This design was run with modified .lib files in place of the original ASAP7 PDK's. Gate delays, capacitances and power were changed (see the excerpt below), so these are not the results of the original ASAP7. The PDK's .lef, .gds and wire RC files are unchanged.

File: src/rtl/field_order_scheduler_if.sv
// Decoder-lane and downstream field-stream signals of the field order scheduler.
// The master modport is the decoder-array/downstream side; the slave modport is the scheduler.
interface field_order_scheduler_if #(
    parameter int NUM_DECODERS     = 4,
    parameter int BEAT_WIDTH       = 64,
    parameter int MAX_MESSAGE_SIZE = 10,
    parameter int MSGID_WIDTH      = 21
);
    localparam int IDXW = $clog2(MAX_MESSAGE_SIZE);

    logic [NUM_DECODERS-1:0]             in_valid;
    logic [NUM_DECODERS-1:0]             in_ready;
    logic [NUM_DECODERS-1:0]             in_last;
    logic [NUM_DECODERS*MSGID_WIDTH-1:0] in_msgid;
    logic [NUM_DECODERS*IDXW-1:0]        in_idx;
    logic [NUM_DECODERS*BEAT_WIDTH-1:0]  in_data;

    logic                   out_valid;
    logic                   out_ready;
    logic                   out_last;
    logic [MSGID_WIDTH-1:0] out_msgid;
    logic [IDXW-1:0]        out_idx;
    logic [BEAT_WIDTH-1:0]  out_data;

    modport master (
        output in_valid, in_last, in_msgid, in_idx, in_data, out_ready,
        input  in_ready, out_valid, out_last, out_msgid, out_idx, out_data
    );

    modport slave (
        input  in_valid, in_last, in_msgid, in_idx, in_data, out_ready,
        output in_ready, out_valid, out_last, out_msgid, out_idx, out_data
    );
endinterface

File: src/rtl/field_order_scheduler.sv
// Merges per-lane decoded FAST fields into one in-order stream by draining lanes round-robin.
// Optional macro SEQ_CHECK_EN adds a sticky message-ID sequence checker (seq_err port).
module field_order_scheduler #(
    parameter int NUM_DECODERS     = 4,
    parameter int BEAT_WIDTH       = 64,
    parameter int MAX_MESSAGE_SIZE = 10,
    parameter int MSGID_WIDTH      = 21,
    parameter int LANE_DEPTH       = 4
) (
    input  logic                            clk,
    input  logic                            rstn,
    field_order_scheduler_if.slave          bus,
    output logic [$clog2(NUM_DECODERS)-1:0] cur_lane
`ifdef SEQ_CHECK_EN
    ,
    output logic                            seq_err
`endif
);
    localparam int IDXW  = $clog2(MAX_MESSAGE_SIZE);
    localparam int LANEW = $clog2(NUM_DECODERS);
    localparam int PTRW  = $clog2(LANE_DEPTH);
    localparam int CNTW  = PTRW + 1;
    localparam int EW    = 1 + MSGID_WIDTH + IDXW + BEAT_WIDTH;

    logic [NUM_DECODERS-1:0] lane_ready;
    logic [NUM_DECODERS-1:0] lane_nonempty;
    logic [NUM_DECODERS-1:0] pop;
    logic [EW-1:0]           lane_head [NUM_DECODERS];
    logic [EW-1:0]           head;
    logic                    load;

    logic                   out_valid_q;
    logic                   out_last_q;
    logic [MSGID_WIDTH-1:0] out_msgid_q;
    logic [IDXW-1:0]        out_idx_q;
    logic [BEAT_WIDTH-1:0]  out_data_q;

    // Only the current lane is ever popped; an empty current lane stalls the stream.
    assign head = lane_head[cur_lane];
    assign load = lane_nonempty[cur_lane] & (~out_valid_q | bus.out_ready);

    assign bus.in_ready  = lane_ready;
    assign bus.out_valid = out_valid_q;
    assign bus.out_last  = out_last_q;
    assign bus.out_msgid = out_msgid_q;
    assign bus.out_idx   = out_idx_q;
    assign bus.out_data  = out_data_q;

    for (genvar g = 0; g < NUM_DECODERS; g++) begin : g_lane
        logic [EW-1:0]   mem [LANE_DEPTH];
        logic [PTRW-1:0] wr_ptr;
        logic [PTRW-1:0] rd_ptr;
        logic [CNTW-1:0] count;
        logic            push;

        assign lane_ready[g]    = (count != CNTW'(LANE_DEPTH));
        assign lane_nonempty[g] = (count != '0);
        assign push             = bus.in_valid[g] & lane_ready[g];
        assign pop[g]           = load & (cur_lane == LANEW'(g));
        assign lane_head[g]     = mem[rd_ptr];

        always_ff @(posedge clk) begin
            if (push) begin
                mem[wr_ptr] <= {bus.in_last[g],
                                bus.in_msgid[g*MSGID_WIDTH +: MSGID_WIDTH],
                                bus.in_idx[g*IDXW +: IDXW],
                                bus.in_data[g*BEAT_WIDTH +: BEAT_WIDTH]};
            end
        end

        // Storage is not cleared; resetting the pointers and count empties the lane.
        always_ff @(posedge clk) begin
            if (!rstn) begin
                wr_ptr <= '0;
                rd_ptr <= '0;
                count  <= '0;
            end else begin
                if (push) begin
                    wr_ptr <= wr_ptr + PTRW'(1);
                end
                if (pop[g]) begin
                    rd_ptr <= rd_ptr + PTRW'(1);
                end
                case ({push, pop[g]})
                    2'b10:   count <= count + CNTW'(1);
                    2'b01:   count <= count - CNTW'(1);
                    default: count <= count;
                endcase
            end
        end
    end

    // Output stage: loads from the current lane head and rotates lanes once a last field loads.
    always_ff @(posedge clk) begin
        if (!rstn) begin
            out_valid_q <= 1'b0;
            out_last_q  <= 1'b0;
            out_msgid_q <= '0;
            out_idx_q   <= '0;
            out_data_q  <= '0;
            cur_lane    <= '0;
        end else if (load) begin
            out_valid_q <= 1'b1;
            {out_last_q, out_msgid_q, out_idx_q, out_data_q} <= head;
            if (head[EW-1]) begin
                cur_lane <= cur_lane + LANEW'(1);
            end
        end else if (bus.out_ready) begin
            out_valid_q <= 1'b0;
        end
    end

`ifdef SEQ_CHECK_EN
    logic [MSGID_WIDTH-1:0] exp_id;
    logic [MSGID_WIDTH-1:0] head_msgid;
    logic [IDXW-1:0]        head_idx;

    assign head_msgid = head[EW-2 -: MSGID_WIDTH];
    assign head_idx   = head[BEAT_WIDTH +: IDXW];

    // Every message start must carry the ID following the previous start; errors are sticky.
    always_ff @(posedge clk) begin
        if (!rstn) begin
            seq_err <= 1'b0;
            exp_id  <= '0;
        end else if (load && head_idx == '0) begin
            if (head_msgid != exp_id) begin
                seq_err <= 1'b1;
            end
            exp_id <= head_msgid + MSGID_WIDTH'(1);
        end
    end
`endif
endmodule
File: src/flat_wrapper.sv
// flat-port wrapper written by rule: the top's interface ports become plain ports
module field_order_scheduler_flat 
#(
    parameter int NUM_DECODERS     = 4,
    parameter int BEAT_WIDTH       = 64,
    parameter int MAX_MESSAGE_SIZE = 10,
    parameter int MSGID_WIDTH      = 21,
    parameter int LANE_DEPTH       = 4
)
  (clk, rstn, cur_lane, bus_in_valid, bus_in_last, bus_in_msgid, bus_in_idx, bus_in_data, bus_out_ready, bus_in_ready, bus_out_valid, bus_out_last, bus_out_msgid, bus_out_idx, bus_out_data);
  field_order_scheduler_if #(.NUM_DECODERS(NUM_DECODERS), .BEAT_WIDTH(BEAT_WIDTH), .MAX_MESSAGE_SIZE(MAX_MESSAGE_SIZE), .MSGID_WIDTH(MSGID_WIDTH)) bus_i ();
  input  logic clk;
  input  logic rstn;
  output logic [$clog2(NUM_DECODERS)-1:0] cur_lane;
  input wire logic [$bits(bus_i.in_valid)-1:0] bus_in_valid;
  input wire logic [$bits(bus_i.in_last)-1:0] bus_in_last;
  input wire logic [$bits(bus_i.in_msgid)-1:0] bus_in_msgid;
  input wire logic [$bits(bus_i.in_idx)-1:0] bus_in_idx;
  input wire logic [$bits(bus_i.in_data)-1:0] bus_in_data;
  input wire logic [$bits(bus_i.out_ready)-1:0] bus_out_ready;
  output wire logic [$bits(bus_i.in_ready)-1:0] bus_in_ready;
  output wire logic [$bits(bus_i.out_valid)-1:0] bus_out_valid;
  output wire logic [$bits(bus_i.out_last)-1:0] bus_out_last;
  output wire logic [$bits(bus_i.out_msgid)-1:0] bus_out_msgid;
  output wire logic [$bits(bus_i.out_idx)-1:0] bus_out_idx;
  output wire logic [$bits(bus_i.out_data)-1:0] bus_out_data;
  assign bus_i.in_valid = bus_in_valid;
  assign bus_i.in_last = bus_in_last;
  assign bus_i.in_msgid = bus_in_msgid;
  assign bus_i.in_idx = bus_in_idx;
  assign bus_i.in_data = bus_in_data;
  assign bus_i.out_ready = bus_out_ready;
  assign bus_in_ready = bus_i.in_ready;
  assign bus_out_valid = bus_i.out_valid;
  assign bus_out_last = bus_i.out_last;
  assign bus_out_msgid = bus_i.out_msgid;
  assign bus_out_idx = bus_i.out_idx;
  assign bus_out_data = bus_i.out_data;
  field_order_scheduler #(.NUM_DECODERS(NUM_DECODERS), .BEAT_WIDTH(BEAT_WIDTH), .MAX_MESSAGE_SIZE(MAX_MESSAGE_SIZE), .MSGID_WIDTH(MSGID_WIDTH), .LANE_DEPTH(LANE_DEPTH)) u_core (.clk(clk), .rstn(rstn), .bus(bus_i), .cur_lane(cur_lane));
endmodule
File: config.mk
export PLATFORM = asap7
export DESIGN_NAME = field_order_scheduler_flat
export DESIGN_NICKNAME = d
export VERILOG_FILES = /design/src/rtl/field_order_scheduler_if.sv /design/src/rtl/field_order_scheduler.sv /design/src/flat_wrapper.sv
export SDC_FILE = /design/constraint.sdc
export NUM_CORES = 2
export LEC_CHECK = 0
export BC_NLDM_LIB_FILES = /design/modified/asap7sc7p5t_AO_RVT_FF_nldm_211120.lib /design/modified/asap7sc7p5t_INVBUF_RVT_FF_nldm_220122.lib /design/modified/asap7sc7p5t_OA_RVT_FF_nldm_211120.lib /design/modified/asap7sc7p5t_SIMPLE_RVT_FF_nldm_211120.lib /design/modified/asap7sc7p5t_SEQ_RVT_FF_nldm_220123.lib
export BUFFER_PORTS_ARGS = -buffer_cell BUFx2_ASAP7_75t_R
export CAP_MARGIN = 20
export CORE_UTILIZATION = 45
export CORNER = BC
export CTS_BUF_LIST = BUFx4_ASAP7_75t_R
export DETAILED_ROUTE_END_ITERATION = 10
export GPL_TIMING_DRIVEN = 0
export PLACE_DENSITY_LB_ADDON = 0.25
export REMOVE_ABC_BUFFERS = 1
export SYNTH_ARGS = -nofsm -noshare
export SYNTH_HDL_FRONTEND = slang
export SYNTH_SLANG_ARGS = --single-unit
File: constraint.sdc
# times in ps, capacitances in fF
create_clock -name clk -period 410 [get_ports clk]
set_clock_uncertainty 5 [all_clocks]
set_input_delay 41 -clock clk [delete_from_list [all_inputs] [get_ports clk]]
set_output_delay 41 -clock clk [all_outputs]
set_load 0.5 [all_outputs]
File: asap7_excerpts/config.mk
# Some lines of asap7/config.mk
# The design's config.mk overrides what is set with ?=.
export DONT_USE_CELLS          = *x1p*_ASAP7* *xp*_ASAP7*
export DONT_USE_CELLS          += SDF* ICG*
export MIN_ROUTING_LAYER       ?= M2
export MIN_CLK_ROUTING_LAYER   ?= M4
export MAX_ROUTING_LAYER       ?= M7
File: asap7_excerpts/tech.lef
# Some lines of asap7/lef/asap7_tech_1x_201209.lef
LAYER M2
  TYPE ROUTING ;
  DIRECTION HORIZONTAL ;
  WIDTH 0.018 ;
  PITCH 0.045 0.036 ;
END M2
LAYER M3
  TYPE ROUTING ;
  DIRECTION VERTICAL ;
  PITCH 0.036 ;
  WIDTH 0.018 ;
END M3
LAYER M4
  TYPE ROUTING ;
  DIRECTION HORIZONTAL ;
  PITCH 0.048 ;
  WIDTH 0.024 ;
END M4
LAYER M5
  TYPE ROUTING ;
  DIRECTION VERTICAL ;
  PITCH 0.048 ;
  WIDTH 0.024 ;
END M5
LAYER M6
  TYPE ROUTING ;
  DIRECTION HORIZONTAL ;
  PITCH 0.064 ;
  WIDTH 0.032 ;
END M6
LAYER M7
  TYPE ROUTING ;
  DIRECTION VERTICAL ;
  PITCH 0.064 ;
  WIDTH 0.032 ;
  TYPE ROUTING ;
  DIRECTION VERTICAL ;
END M7
# Some lines of asap7/lef/asap7sc7p5t_28_R_1x_220121a.lef
SITE asap7sc7p5t
  CLASS CORE ;
  SIZE 0.054 BY 0.270 ;
END asap7sc7p5t
File: asap7_excerpts/setRC.tcl
# Some lines of asap7/setRC.tcl
# Resistance in kohm and capacitance in fF, per um of wire. Final timing uses extracted values instead.
set_layer_rc -layer M2 -resistance 4.62311E-02 -capacitance 1.84542E-01
set_layer_rc -layer M3 -resistance 3.63251E-02 -capacitance 1.53955E-01
set_layer_rc -layer M4 -resistance 2.03083E-02 -capacitance 1.89434E-01
set_layer_rc -layer M5 -resistance 1.93005E-02 -capacitance 1.71593E-01
set_layer_rc -layer M6 -resistance 1.18619E-02 -capacitance 1.76146E-01
set_layer_rc -layer M7 -resistance 1.25311E-02 -capacitance 1.47030E-01
set_wire_rc -signal -resistance 3.23151E-02 -capacitance 1.73323E-01
set_wire_rc -clock -resistance 5.13971E-02 -capacitance 1.44549E-01
File: asap7_excerpts/modified/cells.lib
/* modified .lib: these are not the original PDK's values */
/* An excerpt, not the whole library; the values are the modified ones that the flow read. It holds,
   for a selection of cell families, the type with the most instances after synthesis. It also
   covers part of the worst setup path after layout. Some of that path's arcs have their delay
   table, with only the index points near the path's slews and loads. Where several tables fit an
   arc's edges, the slowest sets its delay; tables that set no delay on this path are left out. The
   other tables are samples, cut to their first index points. All files have the units and
   conditions of the first. Other cells, attributes and tables are omitted. */
/* /design/modified/asap7sc7p5t_AO_RVT_FF_nldm_211120.lib (modified) */
library (asap7sc7p5t_AO_RVT_FF_nldm_211120) {
  delay_model : table_lookup;
  capacitive_load_unit (1,ff);
  leakage_power_unit : "1pW";
  time_unit : "1ps";
  voltage_unit : "1V";
  nom_voltage : 0.77;
  lu_table_template (delay_template_7x7_x1) {
    variable_1 : input_net_transition;
    variable_2 : total_output_net_capacitance;
  }
  power_lut_template (power_template_7x7_x1) {
    variable_1 : input_transition_time;
    variable_2 : total_output_net_capacitance;
  }
  cell (AO21x1_ASAP7_75t_R) {
    area : 0.08748;
    leakage_power () {
      value : 61.5113;
    }
    pin (Y) {
      direction : output;
      function : "(A1 * A2) + (B)";
      timing () {
        related_pin : "A1";
        timing_sense : positive_unate;
        timing_type : combinational;
        cell_rise (delay_template_7x7_x1) {
          index_1 ("5, 10");
          index_2 ("0.72, 1.44, 2.88");
          values ( \
            "6.15275, 7.2878, 9.32085", \
            "6.59085, 7.72775, 9.7581" \
          );
        }
      }
      internal_power () {
        related_pin : "B";
        when : "(!A1 * !A2)";
        rise_power (power_template_7x7_x1) {
          index_1 ("5, 10, 20");
          index_2 ("0.72, 1.44");
          values ( \
            "0.211757, 0.221719", \
            "0.201589, 0.209787", \
            "0.195636, 0.203067" \
          );
        }
      }
    }
    pin (A1) {
      direction : input;
      capacitance : 0.558007;
      rise_capacitance : 0.558007;
      fall_capacitance : 0.550437;
    }
    pin (A2) {
      direction : input;
      capacitance : 0.570756;
      rise_capacitance : 0.570756;
      fall_capacitance : 0.570601;
    }
    pin (B) {
      direction : input;
      capacitance : 0.571017;
      rise_capacitance : 0.564136;
      fall_capacitance : 0.571017;
    }
  }
}
/* /design/modified/asap7sc7p5t_INVBUF_RVT_FF_nldm_220122.lib (modified) */
library (asap7sc7p5t_INVBUF_RVT_FF_nldm_211120) {
  lu_table_template (delay_template_7x7_x1) {
    variable_1 : input_net_transition;
    variable_2 : total_output_net_capacitance;
  }
  cell (BUFx16f_ASAP7_75t_R) {
    area : 0.32076;
    pin (Y) {
      direction : output;
      function : "A";
      timing () {
        related_pin : "A";
        timing_sense : positive_unate;
        timing_type : combinational;
        cell_fall (delay_template_7x7_x1) {
          index_1 ("20, 40, 80");
          index_2 ("46.08, 92.16, 184.32");
          values ( \
            "13.6839, 17.7815, 25.6924", \
            "16.3544, 20.483, 28.4009", \
            "20.1149, 24.3082, 32.2498" \
          );
        }
      }
    }
    pin (A) {
      direction : input;
      capacitance : 1.79228;
      rise_capacitance : 1.79202;
      fall_capacitance : 1.79228;
    }
  }
  cell (BUFx2_ASAP7_75t_R) {
    area : 0.0729;
    leakage_power () {
      value : 102.635;
    }
    pin (Y) {
      direction : output;
      function : "A";
    }
    pin (A) {
      direction : input;
      capacitance : 0.398159;
      rise_capacitance : 0.398159;
      fall_capacitance : 0.397927;
    }
  }
  cell (INVx1_ASAP7_75t_R) {
    area : 0.04374;
    leakage_power () {
      value : 36.8563;
    }
    pin (Y) {
      direction : output;
      function : "!A";
    }
    pin (A) {
      direction : input;
      capacitance : 0.587996;
      rise_capacitance : 0.587963;
      fall_capacitance : 0.587996;
    }
  }
  cell (INVx2_ASAP7_75t_R) {
    area : 0.05832;
    pin (Y) {
      direction : output;
      function : "!A";
      timing () {
        related_pin : "A";
        timing_sense : negative_unate;
        timing_type : combinational;
        cell_fall (delay_template_7x7_x1) {
          index_1 ("40, 80");
          index_2 ("11.52, 23.04, 46.08");
          values ( \
            "14.5716, 22.0607, 36.3507", \
            "19.0923, 28.5304, 43.3322" \
          );
        }
      }
    }
    pin (A) {
      direction : input;
      capacitance : 1.13559;
      rise_capacitance : 1.13476;
      fall_capacitance : 1.13559;
    }
  }
}
/* /design/modified/asap7sc7p5t_OA_RVT_FF_nldm_211120.lib (modified) */
library (asap7sc7p5t_OA_RVT_FF_nldm_211120) {
  lu_table_template (delay_template_7x7_x1) {
    variable_1 : input_net_transition;
    variable_2 : total_output_net_capacitance;
  }
  cell (OA211x2_ASAP7_75t_R) {
    area : 0.11664;
    leakage_power () {
      value : 134.041;
    }
    pin (Y) {
      direction : output;
      function : "(A1 * B * C) + (A2 * B * C)";
      timing () {
        related_pin : "C";
        timing_sense : positive_unate;
        timing_type : combinational;
        when : "(A1 * A2 * B)";
        cell_fall (delay_template_7x7_x1) {
          index_1 ("80, 160, 320");
          index_2 ("1.44, 2.88");
          values ( \
            "43.4392, 46.0842", \
            "58.3195, 61.2293", \
            "80.5415, 83.8154" \
          );
        }
      }
    }
    pin (A1) {
      direction : input;
      capacitance : 0.378816;
      rise_capacitance : 0.375647;
      fall_capacitance : 0.378816;
    }
    pin (A2) {
      direction : input;
      capacitance : 0.399293;
      rise_capacitance : 0.399047;
      fall_capacitance : 0.399293;
    }
    pin (B) {
      direction : input;
      capacitance : 0.305912;
      rise_capacitance : 0.305912;
      fall_capacitance : 0.301204;
    }
    pin (C) {
      direction : input;
      capacitance : 0.313083;
      rise_capacitance : 0.313083;
      fall_capacitance : 0.307399;
    }
  }
  cell (OA21x2_ASAP7_75t_R) {
    area : 0.10206;
    pin (Y) {
      direction : output;
      function : "(A1 * B) + (A2 * B)";
      timing () {
        related_pin : "A1";
        timing_sense : positive_unate;
        timing_type : combinational;
        cell_fall (delay_template_7x7_x1) {
          index_1 ("10, 20");
          index_2 ("1.44, 2.88");
          values ( \
            "15.3473, 17.4557", \
            "17.2165, 19.3184" \
          );
        }
      }
    }
    pin (A1) {
      direction : input;
      capacitance : 0.43285;
      rise_capacitance : 0.427084;
      fall_capacitance : 0.43285;
    }
    pin (A2) {
      direction : input;
      capacitance : 0.453943;
      rise_capacitance : 0.453943;
      fall_capacitance : 0.453895;
    }
    pin (B) {
      direction : input;
      capacitance : 0.445425;
      rise_capacitance : 0.445425;
      fall_capacitance : 0.440476;
    }
  }
}
/* /design/modified/asap7sc7p5t_SIMPLE_RVT_FF_nldm_211120.lib (modified) */
library (asap7sc7p5t_SIMPLE_RVT_FF_nldm_250407) {
  lu_table_template (delay_template_7x7) {
    variable_1 : input_net_transition;
    variable_2 : total_output_net_capacitance;
  }
  power_lut_template (power_template_7x7) {
    variable_1 : input_transition_time;
    variable_2 : total_output_net_capacitance;
  }
  cell (AND2x2_ASAP7_75t_R) {
    area : 0.08748;
    cell_leakage_power : 99.6146;
    leakage_power () {
      value : 99.6146;
    }
    pin (Y) {
      direction : output;
      function : "(A * B)";
      timing () {
        related_pin : "A";
        timing_sense : positive_unate;
        timing_type : combinational;
        cell_rise (delay_template_7x7) {
          index_1 ("5, 10, 20");
          index_2 ("1.44, 2.88");
          values ( \
            "8.06289, 9.4435", \
            "8.60107, 9.98036", \
            "9.56153, 10.9481" \
          );
        }
      }
    }
    pin (A) {
      direction : input;
      capacitance : 0.435456;
      rise_capacitance : 0.435456;
      fall_capacitance : 0.426762;
    }
    pin (B) {
      direction : input;
      capacitance : 0.444298;
      rise_capacitance : 0.443627;
      fall_capacitance : 0.444298;
    }
  }
  cell (NAND2x1_ASAP7_75t_R) {
    area : 0.08748;
    cell_leakage_power : 75.2135;
    leakage_power () {
      value : 75.2135;
    }
    pin (Y) {
      direction : output;
      function : "(!A) + (!B)";
      timing () {
        related_pin : "A";
        timing_sense : negative_unate;
        timing_type : combinational;
        cell_rise (delay_template_7x7) {
          index_1 ("5, 10");
          index_2 ("0.72, 1.44");
          values ( \
            "6.51415, 8.19605", \
            "7.89094, 9.58289" \
          );
        }
      }
    }
    pin (A) {
      direction : input;
      capacitance : 0.701337;
      rise_capacitance : 0.701337;
      fall_capacitance : 0.679451;
    }
    pin (B) {
      direction : input;
      capacitance : 0.702357;
      rise_capacitance : 0.701311;
      fall_capacitance : 0.702357;
    }
  }
  cell (NOR2x1_ASAP7_75t_R) {
    area : 0.08748;
    cell_leakage_power : 55.5062;
    leakage_power () {
      value : 55.5062;
    }
    pin (Y) {
      direction : output;
      function : "(!A * !B)";
      timing () {
        related_pin : "A";
        timing_sense : negative_unate;
        timing_type : combinational;
        cell_rise (delay_template_7x7) {
          index_1 ("5, 10, 20");
          index_2 ("0.72, 1.44");
          values ( \
            "4.11866, 5.26536", \
            "4.85846, 6.04176", \
            "5.81156, 7.22238" \
          );
        }
      }
      internal_power () {
        related_pin : "B";
        rise_power (power_template_7x7) {
          index_1 ("5, 10, 20");
          index_2 ("0.72, 1.44, 2.88");
          values ( \
            "0.96741, 0.989767, 1.00775", \
            "0.942553, 0.961094, 0.985527", \
            "0.938161, 0.947568, 0.96315" \
          );
        }
      }
    }
    pin (A) {
      direction : input;
      capacitance : 0.838869;
      rise_capacitance : 0.810618;
      fall_capacitance : 0.838869;
    }
    pin (B) {
      direction : input;
      capacitance : 0.850226;
      rise_capacitance : 0.850226;
      fall_capacitance : 0.848717;
    }
  }
  cell (OR2x2_ASAP7_75t_R) {
    area : 0.08748;
    cell_leakage_power : 132.431;
    leakage_power () {
      value : 132.431;
    }
    pin (Y) {
      direction : output;
      function : "(A) + (B)";
    }
    pin (A) {
      direction : input;
      capacitance : 0.38466;
      rise_capacitance : 0.376212;
      fall_capacitance : 0.38466;
    }
    pin (B) {
      direction : input;
      capacitance : 0.383268;
      rise_capacitance : 0.383268;
      fall_capacitance : 0.382886;
    }
  }
  cell (OR5x1_ASAP7_75t_R) {
    area : 0.11664;
    pin (Y) {
      direction : output;
      function : "(A) + (B) + (C) + (D) + (E)";
      timing () {
        related_pin : "E";
        timing_sense : positive_unate;
        timing_type : combinational;
        cell_fall (delay_template_7x7) {
          index_1 ("5, 10, 20");
          index_2 ("0.72, 1.44");
          values ( \
            "22.3709, 24.6252", \
            "22.9642, 25.2129", \
            "23.9968, 26.2473" \
          );
        }
      }
    }
    pin (A) {
      direction : input;
      capacitance : 0.380118;
      rise_capacitance : 0.380118;
      fall_capacitance : 0.378842;
    }
    pin (B) {
      direction : input;
      capacitance : 0.35006;
      rise_capacitance : 0.342426;
      fall_capacitance : 0.35006;
    }
    pin (C) {
      direction : input;
      capacitance : 0.348718;
      rise_capacitance : 0.340713;
      fall_capacitance : 0.348718;
    }
    pin (D) {
      direction : input;
      capacitance : 0.34899;
      rise_capacitance : 0.340363;
      fall_capacitance : 0.34899;
    }
    pin (E) {
      direction : input;
      capacitance : 0.376305;
      rise_capacitance : 0.367129;
      fall_capacitance : 0.376305;
    }
  }
  cell (XNOR2x2_ASAP7_75t_R) {
    area : 0.16038;
    cell_leakage_power : 134.298;
    leakage_power () {
      value : 134.298;
    }
    pin (Y) {
      direction : output;
      function : "(A * B) + (!A * !B)";
      timing () {
        related_pin : "A";
        timing_sense : non_unate;
        timing_type : combinational;
        cell_rise (delay_template_7x7) {
          index_1 ("5, 10, 20");
          index_2 ("1.44, 2.88");
          values ( \
            "11.4044, 12.6515", \
            "12.0399, 13.2899", \
            "13.1521, 14.4005" \
          );
        }
      }
    }
    pin (A) {
      direction : input;
      capacitance : 0.930726;
      rise_capacitance : 0.925214;
      fall_capacitance : 0.930726;
    }
    pin (B) {
      direction : input;
      capacitance : 0.872332;
      rise_capacitance : 0.872332;
      fall_capacitance : 0.789667;
    }
  }
}
/* /design/modified/asap7sc7p5t_SEQ_RVT_FF_nldm_220123.lib (modified) */
library (asap7sc7p5t_SEQ_RVT_FF_nldm_220123) {
  lu_table_template (delay_template_7x7) {
    variable_1 : input_net_transition;
    variable_2 : total_output_net_capacitance;
  }
  power_lut_template (passive_power_template_7x1) {
    variable_1 : input_transition_time;
  }
  cell (DFFHQNx1_ASAP7_75t_R) {
    area : 0.2916;
    leakage_power () {
      value : 132.614;
    }
    pin (QN) {
      direction : output;
      function : "IQN";
    }
    pin (CLK) {
      direction : input;
      capacitance : 0.475029;
      rise_capacitance : 0.470879;
      fall_capacitance : 0.475029;
      internal_power () {
        when : "(!D * !QN)";
        fall_power (passive_power_template_7x1) {
          index_1 ("5, 10, 20");
          values ( \
            "0.919722, 0.912298, 0.905691" \
          );
        }
      }
    }
    pin (D) {
      direction : input;
      capacitance : 0.565429;
      rise_capacitance : 0.565429;
      fall_capacitance : 0.563523;
    }
    ff (IQN,IQNN) {
      clocked_on : "CLK";
      next_state : "!D";
    }
  }
  cell (DFFHQNx2_ASAP7_75t_R) {
    area : 0.30618;
    pin (QN) {
      direction : output;
      function : "IQN";
      timing () {
        related_pin : "CLK";
        timing_sense : non_unate;
        timing_type : rising_edge;
        cell_rise (delay_template_7x7) {
          index_1 ("5, 10");
          index_2 ("11.52, 23.04");
          values ( \
            "38.5276, 49.4034", \
            "39.5657, 50.4351" \
          );
        }
      }
    }
    pin (CLK) {
      direction : input;
      capacitance : 0.474983;
      rise_capacitance : 0.470848;
      fall_capacitance : 0.474983;
    }
    pin (D) {
      direction : input;
      capacitance : 0.565613;
      rise_capacitance : 0.565613;
      fall_capacitance : 0.563683;
    }
    ff (IQN,IQNN) {
      clocked_on : "CLK";
      next_state : "!D";
    }
  }
}
The following results are with the modified .lib, not the original.
# Word level (Yosys, flattened, before mapping)

Memories as Yosys holds them, arrays and structs flattened. A register that Yosys moved wholly into a read port is not among the register bits.
Cells that the tools add are included.

Add/subtract/negate cells: 17
Multipliers: 0
Div/mod/pow operators: 0
Magnitude comparators: 2
Eq/ne operators: 15
Shift operators: 0
Multiplexer cells: 27
Bitwise logic cells: 12
Reduce and logical (&&, ||, !) cells: 11

Operator list:

| cell                                                                  | count |
|---|---|
| 90-bit binary-select mux with 2-bit select                            | 1 |
| 90-bit two-way mux                                                    | 2 |
| 3-bit case mux with 2 select lines                                    | 4 |
| 2-bit by 1-bit adder with 2-bit output, second input constant         | 9 |
| 2-bit two-way mux                                                     | 8 |
| 3-bit by 1-bit adder with 3-bit output, second input constant         | 4 |
| 2-bit equality test, second input constant                            | 6 |
| 3-bit inequality test, second input constant                          | 4 |
| 3-bit nonzero test                                                    | 4 |
| 3-bit by 1-bit subtractor with 3-bit output, second input constant    | 4 |
| 1-bit two-way mux                                                     | 11 |
| 2-bit by 1-bit equality test with 1-bit output, second input constant | 5 |
| 2-bit nonzero test                                                    | 5 |
| 1-bit AND                                                             | 9 |
| 3-bit greater-or-equal comparator, second input constant              | 1 |
| 2-bit by 3-bit < comparator with 1-bit output, second input constant  | 1 |
| 2-bit inverter with 3-bit output                                      | 1 |
| 1-bit binary-select mux with 2-bit select                             | 1 |
| 2-bit zero test                                                       | 1 |
| 2-bit AND reduction                                                   | 1 |
| 1-bit inverter                                                        | 1 |
| 1-bit bitwise OR                                                      | 1 |

Flip-flop bits (word level): 121
Latch bits: 0
RAM bits: 1,440
ROM bits: 0
Word-level logic and storage cells: 106
Memories: 4

Memory list:

| memory               | words | bits a word | rd ports | clocked after memory_dff | write ports | RTL line                    | source |
|---|---|---|---|---|---|---|---|
| u_core.g_lane[0].mem | 4     | 90          | 1        | 1                        | 1           | field_order_scheduler.sv:50 | `logic [EW-1:0] mem [LANE_DEPTH];` |
| u_core.g_lane[1].mem | 4     | 90          | 1        | 1                        | 1           | field_order_scheduler.sv:50 |  |
| u_core.g_lane[2].mem | 4     | 90          | 1        | 1                        | 1           | field_order_scheduler.sv:50 |  |
| u_core.g_lane[3].mem | 4     | 90          | 1        | 1                        | 1           | field_order_scheduler.sv:50 |  |

# Longest topological paths before layout

Depth in word-level cells: 7
Gate-level depth with buffers: 10
Mapped depth without buffers: 6

# Least setup slack after synthesis

Ideal clock, no wire load.

Path type: reg-to-reg
Start: register u_core.cur_lane[1]
End: register u_core.g_lane[0].count[1]
Data arrival time: 121.3 ps
Data required time: 395.3 ps
Slack: 274.0 ps
Stages on the path, launching flop included: 10
Cells stage by stage: DFFHQNx1 BUFx4f NAND2x1 OA22x2 AO32x1 BUFx3 BUFx3 OA211x2 OR3x1 AOI21x1

Cells in the longest elaborated chain, start to end: 6

Ends and longest elaborated chain:

| item                                                                                  | RTL line                     | source |
|---|---|---|
| start, declared                                                                       | field_order_scheduler.sv:13  | `output logic [$clog2(NUM_DECODERS)-1:0] cur_lane` |
| start signal, assigned                                                                | field_order_scheduler.sv:106 | `cur_lane <= cur_lane + LANEW'(1);` |
| 1-bit binary-select mux with 2-bit select                                             | field_order_scheduler.sv:40  | `assign load = lane_nonempty[cur_lane] & (~out_valid_q \| bus.out_ready);` |
| 1-bit two-way mux (implied by the code)                                               | field_order_scheduler.sv:40  |  |
| 1-bit AND                                                                             | field_order_scheduler.sv:40  |  |
| 1-bit AND *                                                                           | field_order_scheduler.sv:59  | `assign pop[g] = load & (cur_lane == LANEW'(g));` |
| 2-bit by 1-bit equality test with 1-bit output or 2-bit equality test (tied branches) | field_order_scheduler.sv:84  | `case ({push, pop[g]})` |
| 3-bit case mux with 2 select lines or 2-bit nonzero test (tied branches)              | --                           |  |
| end signal, assigned                                                                  | field_order_scheduler.sv:85  | `2'b10: count <= count + CNTW'(1);` |
| end signal, assigned                                                                  | field_order_scheduler.sv:86  | `2'b01: count <= count - CNTW'(1);` |
| end signal, assigned                                                                  | field_order_scheduler.sv:87  | `default: count <= count;` |
| end, declared                                                                         | field_order_scheduler.sv:53  | `logic [CNTW-1:0] count;` |

Mark *: on every way between the ends. The rest lies on a longest branch, timed or not. The select of a mux whose other input is x is not followed.
A chain may end at the register's enable or synchronous reset.

# Use of the excerpt's cells after synthesis

Instances and area:

| cell                          | count | area (sq um) |
|---|---|---|
| AO21x1                        | 1,634 | 142.942 |
| DFFHQNx1                      | 1,569 | 457.520 |
| NOR2x1                        | 1,442 | 126.146 |
| OA211x2                       | 632   | 73.716 |
| BUFx2                         | 617   | 44.979 |
| INVx1                         | 556   | 24.319 |
| NAND2x1                       | 464   | 40.591 |
| OR2x2                         | 194   | 16.971 |
| OA21x2                        | 179   | 18.269 |
| AND2x2                        | 166   | 14.522 |
| OR5x1                         | 43    | 5.016 |
| XNOR2x2                       | 8     | 1.283 |
| INVx2                         | 5     | 0.292 |
| types not in the excerpt (17) | 430   | 52.984 |
| total                         | 7,939 | 1,019.550 |

# Cell delays on the worst setup path of the routed design

Loads are pin plus wire capacitance. Wire resistance can move a delay away from a plain table lookup.

Path type: reg-to-reg
Clock arrival at the launching flip-flop: 51.7 ps

Arcs:

| cell     | arc       | transitions  | wire delay to the input (ps) | input transition (ps) | fanout | load (fF) | cell delay (ps) |
|---|---|---|---|---|---|---|---|
| DFFHQNx2 | CLK to QN | rise to rise | 0.0                          | 5.5                   | 14     | 15.06     | 39.5 |
| BUFx16f  | A to Y    | rise to rise | 0.5                          | 40.0                  | 53     | 38.26     | 11.1 |
| BUFx16f  | A to Y    | rise to rise | 35.2                         | 111.9                 | 44     | 34.24     | 15.0 |
| INVx2    | A to Y    | rise to fall | 15.4                         | 51.1                  | 30     | 26.26     | 18.9 |
| BUFx16f  | A to Y    | fall to fall | 4.3                          | 46.9                  | 66     | 53.86     | 12.8 |
| OA211x2  | C to Y    | fall to fall | 54.0                         | 170.1                 | 1      | 0.75      | 58.3 |
| OA21x2   | A1 to Y   | fall to fall | 0.1                          | 12.1                  | 1      | 0.59      | 14.5 |
| OR5x1    | E to Y    | fall to fall | 0.0                          | 5.0                   | 1      | 0.61      | 22.0 |
| OA211x2  | B to Y    | fall to fall | 0.1                          | 8.0                   | 1      | 0.74      | 21.3 |

Data arrival time: 374.9 ps
Data required time: 450.7 ps
Slack: 75.9 ps

The following results are with the modified .lib, not the original.
==> reports/qor.txt <==
CTS tree -> done
Die height -> 49.60 µm
Seq/Total Area, Yosys -> 44.87%
# IOs -> 464
Detailed Routing Iterations Pass 1 -> 6
Setup TNS -> 0 ps
Via density -> 7.359
Ys Warns -> 1
Flop pwr share -> 45.3%
CP arrival -> 375 ps
Critical Path Most Common Cell -> BUFx16f
Number of library cell types mapped by synthesis -> 30
Comb pwr share -> 37.6%
Slew at the pin closest to its max-slew limit -> 251.1 ps
Switching fraction of total power -> 21.57%
M3 wire len -> 12820 µm
# port buffers -> 463
H-tree depth -> 5
Clock share of power -> 17.1%
Final WL -> 26110 µm
MaxCap Viol Count -> 0
Area Growth Syn to Fin -> 20.66%
Fmax -> 2.993 GHz
Starting Density -> 45.41%
Hold Vio Cnt, Final -> 0
FF-to-FF setup slack -> 76 ps
Avg WL per Cell -> 2.460 µm
DIE AREA -> 2460 µm²
Synthesized area per cell -> 0.1284 µm²
Highest Signal Layer -> M6
Hold crit path type -> in -> reg
Total core area -> 2245 µm²
Die W -> 49.60 µm
CTS sink cnt -> 1569
RD Place Congestion -> 0.5370
Detail Route M4 WL -> 2546 µm
Pre-CTS setup slack -> 96.28 ps
CP required -> 451 ps
Total GRT Usage -> 12.36%
Max VDD drop -> 7.622 mV
Period utilisation layout -> 81.50%
Final net count -> 10340
Max incr delay on CP -> 58 ps
CP max stage cell -> OA211x2
PwrDens -> 24740 nW/µm²
Tmin final -> 334.1 ps
Crit. End Element -> register
DRC violation count after routing -> 0
First-pass GRT wire length -> 39070 µm
Worst Path Max Fanout -> 66
Root Driver -> BUFx4
RSZ-0062 raised after global routing -> no
CP startpoint kind -> register
Clk Latency, worst-skew pair -> 54 ps
Synthesized area -> 1020 µm²
Number of cell rows -> 175
Yosys reg bits -> 1569
M2 Routed Length -> 9941 µm
Post-DP HPWL -> 15900 µm
Detail Route Antenna Nets -> 0
Clock slew at reported path FFs -> 6 ps
Initial DRC count -> 1432
Mapped Cells -> 7939
Critical-path cell list -> BUFx16f > BUFx16f > INVx2 > BUFx16f > OA211x2 > OA21x2 > OR5x1 > OA211x2
Net Switching -> 6.565 mW
Setup CP Type -> reg -> reg
Vias in the first global route -> 71610
Relative slew margins -> 21.54%
Vias -> 78110
Antenna diodes -> 0
Setup bufs post-CTS -> 0
TritonCTS Buffers -> 372
Share of layout cells above drive strength 1 -> 41.02%
Min Hold Slack -> 10.27 ps
Final worst setup slack -> 75.86 ps
Status -> complete, no violations
Leak pwr -> 786.5 nW
Internal power -> 23.87 mW
GR Overflow Total -> 0
Clock buffer depth -> 4
# setup viols final -> 0
Largest net degree at the start of global routing -> 92
Final Max Tran Viols -> 0
-- worst max-delay path, delay by kind of cell, from the launching register on --
kind	cells	cell delay, ps
compound gates	3	94
buf+inv	4	58
flops	1	39
simple gates	1	22
-- cells by family (layout without fill, tap and decap cells) --
| logic type | Yosys count | in the layout | synth area share [%] |
|---|---|---|---|
| AND/OR/NAND/NOR | 2415 | 2415 | 20.93 |
| flip-flops | 1569 | 1569 | 44.87 |
| XOR/XNOR | 12 | 12 | 0.1888 |
| buffers and inverters | 1289 | 3526 | 8.001 |
| AO/OA/AOI/OAI | 2654 | 2654 | 26.00 |
-- layer usage --
layer  vias up  global-route usage, %
M5           6                  2.926
M7           -                      0
M3        4462                  25.89
M2       42270                  28.54
M6           0                      0
M4         806                  2.719
M1       30570                      -
-- cells in the mapped netlist, drive strengths merged --
cell type     n  area (µm²)
AO21       1634       142.9
AND2        166       14.52
AND4          9      0.9185
NOR2       1442       126.1
OA21        179       18.27
OR5          43       5.016
OA22          1      0.1458
OR3          15       1.312
NAND2       464       40.59
AND3         30       2.624
OR4          52       5.307
OA211       632       73.72
XNOR2         8       1.283
AO211         2      0.4666
BUF         728       56.96
OA31          1      0.2187
AO32         47       5.482
INV         561       24.61
OR2         194       16.97
DFFHQN     1569       457.5
AOI21         4      0.4666
OAI21        60       6.998
XOR2          4      0.6415
AOI211       93       16.27
OAI22         1      0.1458
-- power by group through the flow --
stage          clock, mW  sequential [mW]  combinational [mW]
2_1_floorplan          0             13.8                9.43
3_3_place_gp           0             14.0                11.1
3_5_place_dp           0             13.9                10.4
4_1_cts             5.24             13.8                11.3
5_1_grt             5.49             13.9                11.8
6_report            5.22             13.8                11.4
-- repair_timing --
item,4_1_cts,5_1_grt
endpoints found under the hold margin,1452,77
resized for setup,0,0
hold buffers,1760,70
-- cell type report --
cell class / count / area [µm²]
fill: 11450 / 1015
clock buffer: 534 / 54.50
tap: 438 / 12.77
sequential: 1569 / 457.6
clock inverter: 44 / 2.508
inverter: 561 / 24.63
multi-input combinational: 5081 / 480.8
timing repair buffer: 2387 / 197.3
-- flip-flops by register name (all words and copies together), names as in the netlist, 2 cells and up, named ones only --
signal / count
u_core.g_lane.count: 12
u_core.g_lane.rd_ptr: 8
u_core.bus.out_data: 64
u_core.bus.out_idx: 4
u_core.g_lane.mem: 1440
u_core.g_lane.wr_ptr: 8
u_core.bus.out_msgid: 21
u_core.cur_lane: 2
-- path summary, 6_finish.rpt --
kind                                                            start                               endpoint  cells after the start
worst min register to register  u_core.g_lane[1].mem[0][87]$_DFFE_PP_  u_core.g_lane[1].mem[0][87]$_DFFE_PP_                      2
worst max-delay path                                         register   u_core.bus.out_data[40]$_SDFFE_PN0P_                      8
worst max register to register                               register   u_core.bus.out_data[40]$_SDFFE_PN0P_                      8
worst min-delay path                                  bus_in_data[31]  u_core.g_lane[0].mem[2][31]$_DFFE_PP_                      5
-- metrics by stage --
step                      cell area (µm²)  power, mW  cells  util, %
after CTS                            1225      30.30  10540    54.56
after floorplan                     962.6      23.27   7211        -
final                                1230      30.43  10610    54.79
after global placement               1009      25.14   8112    44.94
after detailed placement             1040      24.29   8206    46.31
after global routing                 1230      31.22  10610    54.79
-- cell usage in the layout, fill, tap and decap left out, drive strengths merged, types with 15 or more instances in the layout --
| master | netlist | layout |
|---|---|---|
| OA21 | 179 | 179 |
| OR4 | 52 | 52 |
| NAND2 | 464 | 464 |
| OR3 | 15 | 15 |
| BUF | 728 | 2921 |
| NOR2 | 1442 | 1442 |
| AO32 | 47 | 47 |
| AND3 | 30 | 30 |
| OR5 | 43 | 43 |
| OA211 | 632 | 632 |
| INV | 561 | 605 |
| AOI211 | 93 | 93 |
| DFFHQN | 1569 | 1569 |
| OR2 | 194 | 194 |
| OAI21 | 60 | 60 |
| AND2 | 166 | 166 |
| AO21 | 1634 | 1634 |
Note: power is estimated with default switching activity, not from simulation.
